File: src/rtl/l1_request_arbiter_pkg.sv
// l1_request_arbiter_pkg: L1 client IDs, sizing constants and the record types
// shared by the L1 request arbiter and its in-flight read FIFO.
package l1_request_arbiter_pkg;
    localparam int L1_CONNECTIONS      = 4;
    localparam int L1_ARB_MAX_INFLIGHT = 4;
    localparam int L1_ADDR_W           = 32;
    localparam int L1_DATA_W           = 32;
    localparam int L1_BURST_W          = 5;

    typedef enum logic [1:0] {
        L1_DCACHE_ID = 2'd0,
        L1_DMMU_ID   = 2'd1,
        L1_ICACHE_ID = 2'd2,
        L1_IMMU_ID   = 2'd3
    } l1_id_t;

    typedef struct packed {
        logic [L1_ADDR_W-1:0]  addr;
        logic [L1_DATA_W-1:0]  data;
        logic                  rnw;
        logic [L1_BURST_W-1:0] burst;
        l1_id_t                id;
    } l1_arb_req_t;

    typedef struct packed {
        l1_id_t                id;
        logic [L1_BURST_W-1:0] burst;
    } l1_inflight_t;
endpackage

File: src/rtl/l1_inflight_fifo.sv
// l1_inflight_fifo: registered FIFO of outstanding read owners/lengths; a push
// and a pop in the same cycle are both honoured, including while full.
module l1_inflight_fifo
    import l1_request_arbiter_pkg::*;
#(
    parameter int DEPTH = L1_ARB_MAX_INFLIGHT
) (
    input  logic         clk,
    input  logic         rst_n,
    input  logic         push,
    input  l1_inflight_t push_data,
    input  logic         pop,
    output l1_inflight_t head,
    output logic         full,
    output logic         empty
);
    localparam int PW = $clog2(DEPTH);

    l1_inflight_t   mem_q [DEPTH];
    l1_inflight_t   mem_d [DEPTH];
    logic [PW-1:0]  wr_q, wr_d, rd_q, rd_d;
    logic [PW:0]    cnt_q, cnt_d;

    assign head  = mem_q[rd_q];
    assign full  = cnt_q == (PW+1)'(DEPTH);
    assign empty = cnt_q == '0;

    // next storage, pointers (wrapping modulo DEPTH) and occupancy
    always_comb begin
        mem_d = mem_q;
        wr_d  = push ? wr_q + 1'b1 : wr_q;
        rd_d  = pop ? rd_q + 1'b1 : rd_q;
        cnt_d = cnt_q + (PW+1)'(push) - (PW+1)'(pop);
        if (push) mem_d[wr_q] = push_data;
    end

    // FIFO state registers
    always_ff @(posedge clk or negedge rst_n) begin
        if (!rst_n) begin
            for (int i = 0; i < DEPTH; i++) mem_q[i] <= '0;
            wr_q  <= '0;
            rd_q  <= '0;
            cnt_q <= '0;
        end else begin
            mem_q <= mem_d;
            wr_q  <= wr_d;
            rd_q  <= rd_d;
            cnt_q <= cnt_d;
        end
    end
endmodule

File: src/rtl/l1_request_arbiter.sv
// l1_request_arbiter: shares the single L1 memory request port among the four
// L1 clients and steers returning read beats to their owner.
// Build option L1_ARB_ROUND_ROBIN_EN selects round-robin instead of fixed priority.
module l1_request_arbiter
    import l1_request_arbiter_pkg::*;
#(
    parameter int NUM_REQ      = L1_CONNECTIONS,
    parameter int MAX_INFLIGHT = L1_ARB_MAX_INFLIGHT,
    parameter int ADDR_W       = L1_ADDR_W,
    parameter int DATA_W       = L1_DATA_W,
    parameter int BURST_W      = L1_BURST_W
) (
    input  logic                        clk,
    input  logic                        rst_n,
    input  logic [NUM_REQ-1:0]          req_valid,
    output logic [NUM_REQ-1:0]          req_ready,
    input  logic [NUM_REQ*ADDR_W-1:0]   req_addr,
    input  logic [NUM_REQ*DATA_W-1:0]   req_data,
    input  logic [NUM_REQ-1:0]          req_rnw,
    input  logic [NUM_REQ*BURST_W-1:0]  req_burst,
    output logic                        mem_request,
    input  logic                        mem_ack,
    output logic [ADDR_W-1:0]           mem_addr,
    output logic [DATA_W-1:0]           mem_data,
    output logic                        mem_rnw,
    output logic [BURST_W-1:0]          mem_burst,
    output l1_id_t                      mem_id,
    input  logic                        mem_rd_valid,
    input  logic [DATA_W-1:0]           mem_rd_data,
    output logic [NUM_REQ-1:0]          rd_valid,
    output logic [DATA_W-1:0]           rd_data
);
    localparam int IDW = $clog2(NUM_REQ);

    typedef enum logic {IDLE, ISSUE} state_t;

    state_t              state_q, state_d;
    l1_arb_req_t         mreq_q, mreq_d;
    logic [BURST_W-1:0]  beat_q, beat_d;
    logic [NUM_REQ-1:0]  cand;
    logic                grant;
    logic [IDW-1:0]      win;
    logic                fifo_push, fifo_pop, fifo_full, fifo_empty;
    l1_inflight_t        fifo_head;
`ifdef L1_ARB_ROUND_ROBIN_EN
    logic [IDW-1:0]      rr_ptr_q, rr_ptr_d;
`endif

    l1_inflight_fifo #(.DEPTH(MAX_INFLIGHT)) u_inflight_fifo (
        .clk       (clk),
        .rst_n     (rst_n),
        .push      (fifo_push),
        .push_data ('{id: mreq_q.id, burst: mreq_q.burst}),
        .pop       (fifo_pop),
        .head      (fifo_head),
        .full      (fifo_full),
        .empty     (fifo_empty)
    );

    assign mem_request = state_q == ISSUE;
    assign mem_addr    = mreq_q.addr;
    assign mem_data    = mreq_q.data;
    assign mem_rnw     = mreq_q.rnw;
    assign mem_burst   = mreq_q.burst;
    assign mem_id      = mreq_q.id;
    assign rd_data     = mem_rd_data;

    // winner selection; reads are held off while the in-flight FIFO is full
    always_comb begin
        cand  = req_valid & ~(req_rnw & {NUM_REQ{fifo_full}});
        grant = |cand;
        win   = '0;
`ifdef L1_ARB_ROUND_ROBIN_EN
        for (int i = NUM_REQ - 1; i >= 0; i--)
            if (cand[rr_ptr_q + IDW'(i)]) win = rr_ptr_q + IDW'(i);
`else
        for (int i = NUM_REQ - 1; i >= 0; i--)
            if (cand[i]) win = IDW'(i);
`endif
    end

    // accept/issue FSM: capture the winner in IDLE, hold it on the bus until acked
    always_comb begin
        state_d   = state_q;
        mreq_d    = mreq_q;
        req_ready = '0;
        fifo_push = 1'b0;
`ifdef L1_ARB_ROUND_ROBIN_EN
        rr_ptr_d  = rr_ptr_q;
`endif
        if (state_q == IDLE) begin
            if (grant && rst_n) begin
                req_ready[win] = 1'b1;
                mreq_d.addr    = req_addr[win*ADDR_W +: ADDR_W];
                mreq_d.data    = req_data[win*DATA_W +: DATA_W];
                mreq_d.rnw     = req_rnw[win];
                mreq_d.burst   = req_burst[win*BURST_W +: BURST_W];
                mreq_d.id      = l1_id_t'(win);
                state_d        = ISSUE;
`ifdef L1_ARB_ROUND_ROBIN_EN
                rr_ptr_d       = win + 1'b1;
`endif
            end
        end else if (mem_ack) begin
            fifo_push = mreq_q.rnw;
            state_d   = IDLE;
        end
    end

    // read beat routing to the FIFO head's owner; pop after its last beat
    always_comb begin
        rd_valid = '0;
        fifo_pop = 1'b0;
        beat_d   = beat_q;
        if (mem_rd_valid && !fifo_empty) begin
            rd_valid[fifo_head.id] = 1'b1;
            fifo_pop = beat_q == fifo_head.burst;
            beat_d   = fifo_pop ? '0 : beat_q + 1'b1;
        end
    end

    // arbiter state registers
    always_ff @(posedge clk or negedge rst_n) begin
        if (!rst_n) begin
            state_q  <= IDLE;
            mreq_q   <= '0;
            beat_q   <= '0;
`ifdef L1_ARB_ROUND_ROBIN_EN
            rr_ptr_q <= '0;
`endif
        end else begin
            state_q  <= state_d;
            mreq_q   <= mreq_d;
            beat_q   <= beat_d;
`ifdef L1_ARB_ROUND_ROBIN_EN
            rr_ptr_q <= rr_ptr_d;
`endif
        end
    end

`ifdef ENABLE_SIMULATION_ASSERTIONS
    // a read beat with nothing outstanding is a bus protocol error
    assert property (@(posedge clk) disable iff (!rst_n) mem_rd_valid |-> !fifo_empty);
`endif
endmodule

File: config.mk
export PLATFORM = asap7
export DESIGN_NAME = l1_request_arbiter
export DESIGN_NICKNAME = d
export VERILOG_FILES = /design/src/rtl/l1_request_arbiter_pkg.sv /design/src/rtl/l1_inflight_fifo.sv /design/src/rtl/l1_request_arbiter.sv
export SDC_FILE = /design/constraint.sdc
export NUM_CORES = 1
export LEC_CHECK = 0
export ABC_AREA = 1
export BUFFER_PORTS_ARGS = -buffer_cell BUFx2_ASAP7_75t_R
export CAP_MARGIN = 20
export CORE_MARGIN = 1
export CORE_UTILIZATION = 55
export CORNER = TC
export DETAILED_ROUTE_END_ITERATION = 12
export PLACE_DENSITY = 0.88
export SLEW_MARGIN = 30
export SYNTH_ARGS = -nofsm -noshare
export SYNTH_HDL_FRONTEND = slang
export SYNTH_SLANG_ARGS = --single-unit
File: constraint.sdc
# times in ps, capacitances in fF
create_clock -name clk -period 770 [get_ports clk]
set_clock_uncertainty 15 [all_clocks]
set_input_delay 0 -clock clk [delete_from_list [all_inputs] [get_ports clk]]
set_output_delay 0 -clock clk [all_outputs]
set_load 2 [all_outputs]
# Yosys cells after proc, flatten, opt, wreduce, memory -nomap -nowiden
# Cells that the tools add are included.
# totals
input_bits	320
word_cells	77
register_bits	113
out_inout_bits	113
# op_classes
n_addsub	5
n_bitwise	6
n_eq_ne	2
shifts	3
multipliers	1
n_reduce_logical	9
magnitude_cmp	7
muxes	26
# op_table
op	count
variable part select 128 x 8 -> 32 bit	2
bitwise mux 28 bit	1
2-to-1 mux 7 bit	3
variable part select 20 x 6 -> 5 bit	1
binary-select mux 7 bit (select 2 bit)	1
demux 7 bit (select 2 bit)	1
2-to-1 mux 4 bit	3
2-to-1 mux 1 bit	9
bitwise AND 4 bit	2
2-to-1 mux 2 bit	4
greater-or-equal comparator 3 bit, second input constant	2
less-than comparator 2 x 3 -> 1 bit, second input constant	2
NOT 2 -> 3 bit	2
adder 5 x 1 -> 5 bit, second input constant	1
equality test 5 bit	1
logical AND 1 bit	5
multiplier 2 x 3 -> 5 bit, second input constant	1
2-to-1 mux 5 bit	1
adder 2 x 1 -> 2 bit, second input constant	2
demux 1 bit (select 2 bit)	2
greater-or-equal comparator 2 x 1 -> 1 bit, second input constant	2
NOT 4 bit	1
OR reduction 4 bit	1
adder 3 x 1 -> 3 bit	1
8 further kinds	8

# Depth between registers and ports, before layout
# Gate-level depths: netlist (run 1).
# depth
word_depth	14
mapped_depth	14

# Hierarchy
# From an unflattened synthesis (run 1), not the netlist that was laid out.
# unflattened
hier_cells	1321
area_unflattened_um2	154.694
# modules_own_cells
module	cells_each	seq_area_each_um2	instances	area_each_um2
l1_request_arbiter	1100	29.568	1	123.084
l1_inflight_fifo	221	13.268	1	31.609

# Least setup slack after synthesis (run 1)
# No wires, ideal clock.
# synth_timing
path_kind	reg-to-reg
from	register u_inflight_fifo.rd_q[0]
to	register u_inflight_fifo.cnt_q[2]
setup_time_ps	18.9
path_slack_ps	378.5
required_time_ps	736.1
stages_incl_launch_ff	14
t_arrival_ps	357.6
path_buffers	1
cell_sequence	DFFASRHQNx1 > INVx3 > BUFx6f > AOI21x1 > NAND2x1 > AOI21x1 > NOR2x1 > NAND2x1 > NOR2x2 > NAND3x1 > AOI21x1 > FAx1 > XOR2x2 > XOR2x2
# synth_via
elab_chain_len	7
# synth_lines
element	line	source
start, declared	l1_inflight_fifo.sv:21	logic [PW-1:0] wr_q, wr_d, rd_q, rd_d;
start signal, assigned	l1_inflight_fifo.sv:47	rd_q <= rd_d;
NOT 2 -> 3 bit (implied by the code)	l1_inflight_fifo.sv:24	assign head = mem_q[rd_q];
binary-select mux 7 bit (select 2 bit)	l1_inflight_fifo.sv:24	
2-to-1 mux 7 bit (implied by the code) (2 in series)	l1_inflight_fifo.sv:24	
equality test 5 bit	l1_request_arbiter.sv:117	fifo_pop = beat_q == fifo_head.burst;
2-to-1 mux 1 bit	l1_request_arbiter.sv:115	if (mem_rd_valid && !fifo_empty) begin
subtractor 3 x 1 -> 3 bit	l1_inflight_fifo.sv:33	cnt_d = cnt_q + (PW+1)'(push) - (PW+1)'(pop);
via u_inflight_fifo.cnt_d[2]	l1_inflight_fifo.sv:22	logic [PW:0] cnt_q, cnt_d;
end signal, assigned	l1_inflight_fifo.sv:48	cnt_q <= cnt_d;
end, declared	l1_inflight_fifo.sv:22	
# The timed path passes the listed nets, and every way through them passes these cells. The select of a mux whose other input is x is not followed.
# A chain may end at the register's enable or synchronous reset.

# Final worst setup path (run 1)
# layout_timing
from	register u_inflight_fifo.cnt_q[0]
to	register mreq_q, in the netlist mem_data[1]
# layout_via
elab_chain_len	9
word_cells_on_any_way	12
cone_classes	eq/ne: 1; shift: 1; mux: 4; bitwise: 3; reduce/logical: 3
# layout_lines
element	line	source
equality test 3 bit *	l1_inflight_fifo.sv:25	assign full = cnt_q == (PW+1)'(DEPTH);
bitwise AND 4 bit *	l1_request_arbiter.sv:70	cand = req_valid & ~(req_rnw & {NUM_REQ{fifo_full}});
NOT 4 bit *	l1_request_arbiter.sv:70	
bitwise AND 4 bit *	l1_request_arbiter.sv:70	
2-to-1 mux 2 bit (4 in series)	l1_request_arbiter.sv:78	if (cand[i]) win = IDW'(i);
variable part select 128 x 8 -> 32 bit	l1_request_arbiter.sv:95	mreq_d.data = req_data[win*DATA_W +: DATA_W];
end signal, assigned	l1_request_arbiter.sv:133	mreq_q <= mreq_d;
end, declared	l1_request_arbiter.sv:38	l1_arb_req_t mreq_q, mreq_d;
# Mark *: on every way between the ends. The rest lies on a longest branch, timed or not.

==> results.cfg, run 1 <==
[yosys]
synthFlopType = DFFASRHQNx1
ys_types = 31
seq_area_frac_synth = 0.309
async_flop_share = 1.00
post-synth-top-area-fraction = 0.309
yosys_warnings = 1
synth_cells = 1178
synth_area_leaders = DFFASRHQNx1, AOI21x1, AND2x2
netlist.top_cell.by_area = DFFASRHQNx1
synth_seq_cells = 113
syn_area_per_cell_um2 = 0.118
synthTopCellsByCount = AOI21x1, AND2x2, INVx1
synthesis.area_um2 = 139
post-synth-top-count-cell = AOI21x1

[floorplan]
rows = 58
ios = 433
die_area_um2 = 320
fp.dieH_um = 17.9
die_width_um = 17.9
initial_core_util = 0.560
core_area_um2 = 248

[critical_path]
path_max_fanout = 59
end_kind = flop
arrival_ps = 630
crit_required_ps = 820
crit_type = reg -> reg
worstSetupStartpointType = flop

[cells_and_area]
seq_area_um2 = 42.8
drive_gt1_frac = 0.630
fin_cells = 2475
layout.nets = 2667
utilization = 0.922
syn_to_final_growth_pct = 64.6
n_antenna_cell = 0
multi_input_area_um2 = 78.9
final_area_um2 = 228
fillerInstances = 464

[sta]
post-route-min-period_ps = 579
timing.hold.ws_ps = -38.0
fin_crit_sh = 0.753
finalSetupTns_ps = 0
hold_violations = 58
rsz0062_at_grt = false
setup_viol = 0
worstMarginPinSlew_ps = 221
slew_violations = 0
max_freq_mhz = 1730
maxSlewHeadroom = 0.310

[min_path]
hold_class = in -> reg

[clocking]
cts_setup_buffers = 0
clkTransAtPathRegs_ps = 15
cts_resized = 0
cts_tree = done
cts.sinks = 113
ctsHoldBuffers = 344
cts_max_path_buffers = 2
root_buffer = BUFx4
clk_latency_ps = 85
ctsHtreeMaxLevel = 4
cts_buffers = 17

[grt]
grt_max_degree = 116
grtUsageTotal = 0.165
grt_pass1_wl_mm = 6.76
overflow = 0
grt_pass1_vias = 13400

[placed_design]
gp_congestion = 0.597
placement.cell_area_um2 = 166
numPortBuffers = 368
dp.final_hpwl_mm = 2.73
place_inst = 1680

[outcome]
failed_checks = negative hold slack
status = finished with violations

[routing]
routed_wl_mm = 6.56
ant_nets = 0
vias = 17700
post_drt_wl_per_cell_um = 2.65
drc = 0
firstDrtPassIters = 6
drt_iter0_drc = 422
avgViaCountPerCell = 7.13

[power]
power.total_mw = 1.40
powerDensity_nw_per_um2 = 6110
max-vdd-ir-drop_uv = 5030
leakage_nw = 183

[run]
drv_cap = 0
==> per-stage QoR <==
| step | setup WS (ps) | hold slack (ps) |
|---|---|---|
| after floorplan | 379 | -36.2 |
| after global placement | 243 | -15.0 |
| after detailed placement | 264 | -15.0 |
| after CTS | 242 | -57.3 |
| after global routing | 184 | -39.6 |
| final | 191 | -38.0 |
==> power breakdown <==
group | switching (mW) | internal [mW] | total [mW]
logic | 0.418 | 0.421 | 0.839
registers | 0.0822 | 0.278 | 0.361
clock network | 0.0861 | 0.110 | 0.196
==> path summary, 6_finish.rpt <==
path / from / end / slack (ps) / cells past startpoint
max: u_inflight_fifo.cnt_q[0] / mem_data[1] / 191 / 15
min: req_burst[1] / mem_burst[1] / -38 / 5
max reg2reg: u_inflight_fifo.cnt_q[0] / mem_data[1] / 191 / 15
min reg2reg: u_inflight_fifo.mem_q[19] / u_inflight_fifo.mem_q[19] / 58 / 2
max in group asynchronous: rst_n / mem_data[23] / 682 / 5
min in group asynchronous: rst_n / mem_data[18] / -29 / 5
==> placed cells by master (no fill, tap or decap), drive strengths merged <==
cell and count:
XNOR2 1, OR3 3, AOI21 229, NAND3 3, TIEHI 113, FA 1, BUF 1161, INV 198
OA21 9, AND3 10, OR2 69, OA211 4, XOR2 8, NAND2 40, NOR2 60, OA22 1
AND2 212, OAI21 97, AO21 27, DFFASRHQN 113
==> routing by layer <==
layer | wire (µm) | track usage
M7 | 13 | 0
M6 | 28 | 0.00465
M3 | 3020 | 0.340
M5 | 663 | 0.0800
M4 | 1290 | 0.0768
M2 | 1550 | 0.314
==> state kept, by name, indices dropped and copies added (netlist names) <==
name,count
mem_burst,5
mem_request,1
mem_addr,32
beat_q,5
mem_id,2
u_inflight_fifo.cnt_q,3
mem_rnw,1
u_inflight_fifo.mem_q,28
u_inflight_fifo.rd_q,2
mem_data,32
u_inflight_fifo.wr_q,2
==> layout make-up <==
cell class | count | share of cell area
flip-flops and latches | 113 | 0.187
clock buffers | 21 | 0.0170
inverters | 187 | 0.0365
clock inverters | 11 | 0.00428
well taps | 116 | 0.0148
multi-input cells | 774 | 0.345
tie cells | 113 | 0.0216
repair buffers | 1140 | 0.373
==> cell families after synthesis <==
logic type,synth area share
fa+ha+maj,0.00147
compound gates,0.302
xor+xnor,0.0104
buf+inv,0.123
simple gates,0.254
flops,0.309
other cells,0.000315
==> critical path, cell delays in order, from the launching register on <==
cell	delay (ps)
DFFASRHQNx1	83
NAND2x2	31
NOR2x2	19
AOI21x1	26
INVx1	18
NAND2x1	30
NAND2x2	59
BUFx6f	70
AOI21x1	33
BUFx2	28
AOI21x1	11
BUFx2	28
AOI21x1	13
BUFx2	20
BUFx2	17
BUFx2	18
No activity file was read; power rests on OpenSTA's default activity.
==> inputs of run 2 (changes only) <==
CORE_UTILIZATION = 51   (was 55)
PLACE_DENSITY = 0.83   (was 0.88)
clock period = 550 ps   (was 770 ps; I/O delays follow)
==> results.cfg, run 2 (synthesized netlist as in run 1, its figures left out) <==
[outcome]
status = finished with violations
failed_checks = negative hold slack, negative setup slack

[critical_path]
worstSetupStartpointType = flop
max_stage_delay_ps = 83
slowest_stage = DFFASRHQNx1
reg2reg_depth = 15
critPathLaunch = u_inflight_fifo.cnt_q[0]
path_max_fanout = 62
cp_cell_sequence = NAND2x2 -> NOR2x2 -> AOI21x1 -> INVx1 -> NAND2x1 -> NAND2x2 -> BUFx6f -> AOI21x1 -> BUFx2 -> AOI21x1 -> BUFx2 -> AOI21x1 -> BUFx2 -> BUFx2 -> BUFx2
crit_end = mem_data[4]
worstReg2RegStart = u_inflight_fifo.cnt_q[0]
crit_required_ps = 599
arrival_ps = 599
rrSetupSlack_ps = -0.005
crit_family = buffers and inverters
worst-path-stages = 15
crit_buf_inv = 7
crit_top_cell = BUFx2
r2r-end = mem_data[4]
crit_type = reg -> reg
end_kind = flop

[sta]
slew_violations = 0
fin_crit_sh = 1.00
post-route-min-period_ps = 550
rsz0062_at_grt = false
worstMarginPinSlew_ps = 299
setup_slack_ps = -0.00461
maxSlewHeadroom = 0.0669
max_freq_mhz = 1820
setup_viol = 1
timing.hold.ws_ps = -40.5
hold_violations = 46

[clocking]
cts_buffers = 17
clkTransAtPathRegs_ps = 15
cts.sinks = 113
cts_max_path_buffers = 2
clk_latency_ps = 88
cts_tree = done
root_buffer = BUFx4
cts_resized = 0
ctsHtreeMaxLevel = 4

[power]
max-vdd-ir-drop_uv = 6440
leakage_nw = 181
powerDensity_nw_per_um2 = 8520
power.total_mw = 1.94

[cells_and_area]
n_antenna_cell = 0
syn_to_final_growth_pct = 63.9
fillerInstances = 772
layout_common_cells = BUFx2, AOI21x1, AND2x2
final_common_cell = BUFx2
layout.nets = 2669
drive_gt1_frac = 0.631

[grt]
grt_pass1_vias = 13100
overflow = 0
grt_pass1_wl_mm = 6.45
grt_max_degree = 84
grtUsageTotal = 0.147

[min_path]
hold_start = req_addr[114]
hold_class = in -> reg

[placed_design]
dp.final_hpwl_mm = 2.76
dp_worst_setup_slack_ps = 110
gp_congestion = 0.608
numPortBuffers = 368

[routing]
drt_iter0_drc = 285
vias = 16800
avgViaCountPerCell = 6.78
ant_nets = 0
routed_wl_mm = 6.13
wl_m3_mm = 3.02
drc = 0
m4_length_um = 995
firstDrtPassIters = 4
post_drt_wl_per_cell_um = 2.47
m2_length_mm = 1.43

[floorplan]
fp.dieH_um = 18.5
rows = 60
initial_core_util = 0.520
ios = 433
die_area_um2 = 342
core_area_um2 = 267
die_width_um = 18.5

[run]
drv_cap = 0
run 2: changes by cell type in the layout (fill, tap and decap cells not counted):
cell / delta
BUFx24: -3
BUFx3: +3
BUFx10: +2
BUFx16f: -2
BUFx2: +1
BUFx6f: +1
BUFx8: +1
INVx5: -1
run 2: through the flow:
stage | util | cell area [µm²] | hold WS (ps) | std cells | setup TNS [ps]
3_5_place_dp | 0.626 | 167 | -15.6 | 1688 | 0
6_report | 0.853 | 228 | -40.5 | 2481 | -0.00461
2_1_floorplan | - | 144 | -36.2 | 1290 | 0
5_1_grt | 0.853 | 228 | -38.5 | 2481 | 0
4_1_cts | 0.740 | 197 | -57.2 | 2066 | 0
3_3_place_gp | 0.626 | 167 | -16.0 | 1688 | 0
run 2: worst min path at each step:
stage	slack (ps)	to	depth (start not counted)
after global placement	-16	mem_addr[22]	1
after detailed placement	-16	mem_addr[22]	1
after CTS	-57	mem_addr[18]	5
final	-41	mem_addr[18]	6
after floorplan	-36	beat_q[0]	0
after global routing	-39	mem_data[12]	6
run 2: layout make-up:
cell class | count | area, µm² | area share
clock inverter | 10 | 0.875 | 0.00384
timing repair buffer | 1142 | 83.9 | 0.369
multi-input combinational | 774 | 78.9 | 0.347
tap | 120 | 3.50 | 0.0154
inverter | 187 | 8.34 | 0.0366
tie | 113 | 4.94 | 0.0217
clock buffer | 22 | 4.33 | 0.0190
sequential | 113 | 42.8 | 0.188
run 2: power breakdown:
group / total, mW / leakage, nW / internal (mW) / switching, mW
combinational: 1.16 / 153 / 0.582 / 0.578
sequential: 0.490 / 20.7 / 0.390 / 0.100
clock: 0.289 / 7.45 / 0.170 / 0.119
run 2: timing repair:
item | in CTS | in global routing
endpoints found under the hold margin | 226 | 106
hold buffers | 346 | 415
setup buffers | 0 | 0
endpoints found under the setup margin | 0 | 0
run 2: worst reg2reg max path, delay by kind of cell (launching register included):
kind                   cells  stage delay (ps)
DFF                        1               83
and+or+nand+nor            4               99
AOI/OAI and AO/OA          4              174
buffers and inverters      7              161
run 2: metal layers:
metal	global-route usage	vias up	share of wire
M1	-	5867	-
M2	0.275	8300	0.23
M3	0.302	2060	0.49
M4	0.0723	557	0.16
M5	0.0721	38	0.11
M6	0.00471	6	0.0028
M7	0	-	0.0013
==> inputs of run 3 (changes only) <==
ABC_AREA = 0   (was 1)
BUFFER_PORTS_ARGS = -buffer_cell BUFx4_ASAP7_75t_R   (was -buffer_cell BUFx2_ASAP7_75t_R)
CORE_UTILIZATION = 48   (was 51)
==> results.cfg, run 3 <==
[yosys]
synth_area_leaders = DFFASRHQNx1, AO222x2, OA21x2
netlist.top_cell.by_area = DFFASRHQNx1
syn_area_per_cell_um2 = 0.142
async_flop_share = 1.00
synthFlopType = DFFASRHQNx1
post-synth-top-count-cell = NAND2x1
synth_seq_cells = 113
synthTopCellsByCount = NAND2x1, DFFASRHQNx1, INVx1, OA21x2, BUFx2
seq_area_frac_synth = 0.395
synthesis.area_um2 = 109
ys_types = 34
yosys_warnings = 1
post-synth-top-area-fraction = 0.395
synth_cells = 765

[sta]
timing.hold.ws_ps = 2.13
worstMarginPinSlew_ps = 200
rsz0062_at_grt = false
fin_crit_sh = 0.898
post-route-min-period_ps = 494
hold_violations = 0
max_freq_mhz = 2020
setup_viol = 0
slew_violations = 0
finalSetupTns_ps = 0
maxSlewHeadroom = 0.376

[run]
drv_cap = 0

[critical_path]
end_kind = flop
crit_type = reg -> reg
path_max_fanout = 73
max_stage_delay_ps = 80
worstSetupStartpointType = flop
reg2reg_depth = 10
worstReg2RegStart = u_inflight_fifo.cnt_q[1]
cp_cell_sequence = NAND2x2 -> OA31x2 -> BUFx3 -> AO21x2 -> OAI21x1 -> BUFx3 -> AO222x2 -> BUFx2 -> OA21x2 -> BUFx2
arrival_ps = 554
crit_buf_inv = 4
crit_required_ps = 610
slowest_stage = DFFASRHQNx1
r2r-end = mem_burst[1]
rrSetupSlack_ps = 56
crit_family = compound AO/OA/AOI/OAI gates

[grt]
grt_max_degree = 101
grtUsageTotal = 0.151
grt_pass1_wl_mm = 5.48
overflow = 0
grt_pass1_vias = 10700

[floorplan]
ios = 433
die_area_um2 = 290
initial_core_util = 0.487
die_width_um = 17.0
rows = 55
fp.dieH_um = 17.0
core_area_um2 = 223

[routing]
routed_wl_mm = 4.32
post_drt_wl_per_cell_um = 2.53
vias = 12500
avgViaCountPerCell = 7.28
drt_iter0_drc = 283
drc = 0
firstDrtPassIters = 4
ant_nets = 0

[cells_and_area]
layout.nets = 1909
drive_gt1_frac = 0.647
fin_cells = 1711
n_antenna_cell = 0
utilization = 0.823
syn_to_final_growth_pct = 69.0
final_common_cell = BUFx2
layout_common_cells = BUFx2, BUFx4, NAND2x1

[clocking]
clk_latency_ps = 84
ctsHtreeMaxLevel = 4
cts.sinks = 113
cts_max_path_buffers = 2
root_buffer = BUFx4
cts_tree = done
clkTransAtPathRegs_ps = 15
cts_buffers = 17

[power]
max-vdd-ir-drop_uv = 3680
powerDensity_nw_per_um2 = 8770
leakage_nw = 144

[min_path]
whs_endpoint = rd_data[9]
hold_class = in -> out
whs_path_depth = 1
hold_start = mem_rd_data[9]

[placed_design]
numPortBuffers = 368
dp.final_hpwl_mm = 2.56
place_inst = 1271
gp_congestion = 0.612

[outcome]
status = completed
-- run 3: changes by cell type after synthesis, sizes merged, moves of 21 or more --
cell   change
NAND2     +77
OR2       -65
AO22      +70
AO21      -21
NOR2      -57
INV       -84
OA21      +94
AOI21    -227
OAI21     -89
AND2     -204
AO222     +70
-- run 3: cells by family after synthesis --
| family | after synthesis | share of synthesized area |
|---|---|---|
| compound gates | 282 | 0.344 |
| buf+inv | 197 | 0.111 |
| simple gates | 161 | 0.133 |
| flops | 113 | 0.395 |
| xor+xnor | 10 | 0.0148 |
| fa+ha+maj | 1 | 0.00188 |
| other cells | 1 | 0.000403 |
-- run 3: timing repair --
action,CTS,global route
setup buffers,0,0
gates resized for setup,0,0
hold buffers,262,140
hold endpoints to repair,160,130
-- run 3: worst reg2reg max path, stage delays in order, from the launching register on --
cell and delay (ps):
DFFASRHQNx1 80, NAND2x2 38, OA31x2 38, BUFx3 63
AO21x2 43, OAI21x1 13, BUFx3 49, AO222x2 83
BUFx2 21, OA21x2 23, BUFx2 20
-- run 3: per-stage QoR --
stage | total power [mW] | cell area, µm² | setup WS (ps)
final | 1.61 | 183 | 55.8
after global routing | 1.65 | 183 | 46.0
after CTS | 1.55 | 172 | 66.6
after detailed placement | 1.19 | 148 | 97.2
after global placement | 1.18 | 148 | 103
after floorplan | 0.983 | 113 | 139
-- run 3: area by class of cell --
| cell class | instances | area [µm²] |
|---|---|---|
| Timing Repair Buffer | 786 | 69.2 |
| Tap cell | 110 | 3.21 |
| Multi-Input combinational cell | 454 | 53.6 |
| Inverter | 103 | 4.51 |
| Clock inverter | 13 | 1.47 |
| Clock buffer | 19 | 3.65 |
| Fill cell | 811 | 39.5 |
| Tie cell | 113 | 4.94 |
| Sequential cell | 113 | 42.8 |
-- run 3: metal layers --
| layer | vias to the layer above | track usage | routed length, µm |
|---|---|---|---|
| M7 | - | 0 | 0 |
| M6 | 0 | 0.00461 | 0 |
| M5 | 0 | 0.0641 | 346 |
| M4 | 387 | 0.0908 | 734 |
| M3 | 1458 | 0.288 | 2090 |
| M2 | 6351 | 0.302 | 1160 |
| M1 | 4263 | - | - |
-- run 3: how the worst max path moves through the flow --
stage / from / endpoint / slack (ps) / depth (start not counted)
floorplan: u_inflight_fifo.rd_q[0] / u_inflight_fifo.cnt_q[2] / 139 / 10
global placement: u_inflight_fifo.rd_q[1] / u_inflight_fifo.cnt_q[2] / 103 / 9
detailed placement: u_inflight_fifo.rd_q[1] / u_inflight_fifo.cnt_q[2] / 97 / 9
CTS: u_inflight_fifo.cnt_q[1] / mem_burst[1] / 67 / 10
global route: u_inflight_fifo.cnt_q[0] / mem_burst[1] / 46 / 10
finish: u_inflight_fifo.cnt_q[1] / mem_burst[1] / 56 / 10
-- run 3: report_power, final --
part | switching, mW | total [mW] | leakage, nW | internal (mW)
clock | 0.122 | 0.271 | 6.95 | 0.149
sequential | 0.0980 | 0.487 | 21.0 | 0.389
combinational | 0.360 | 0.850 | 116 | 0.491
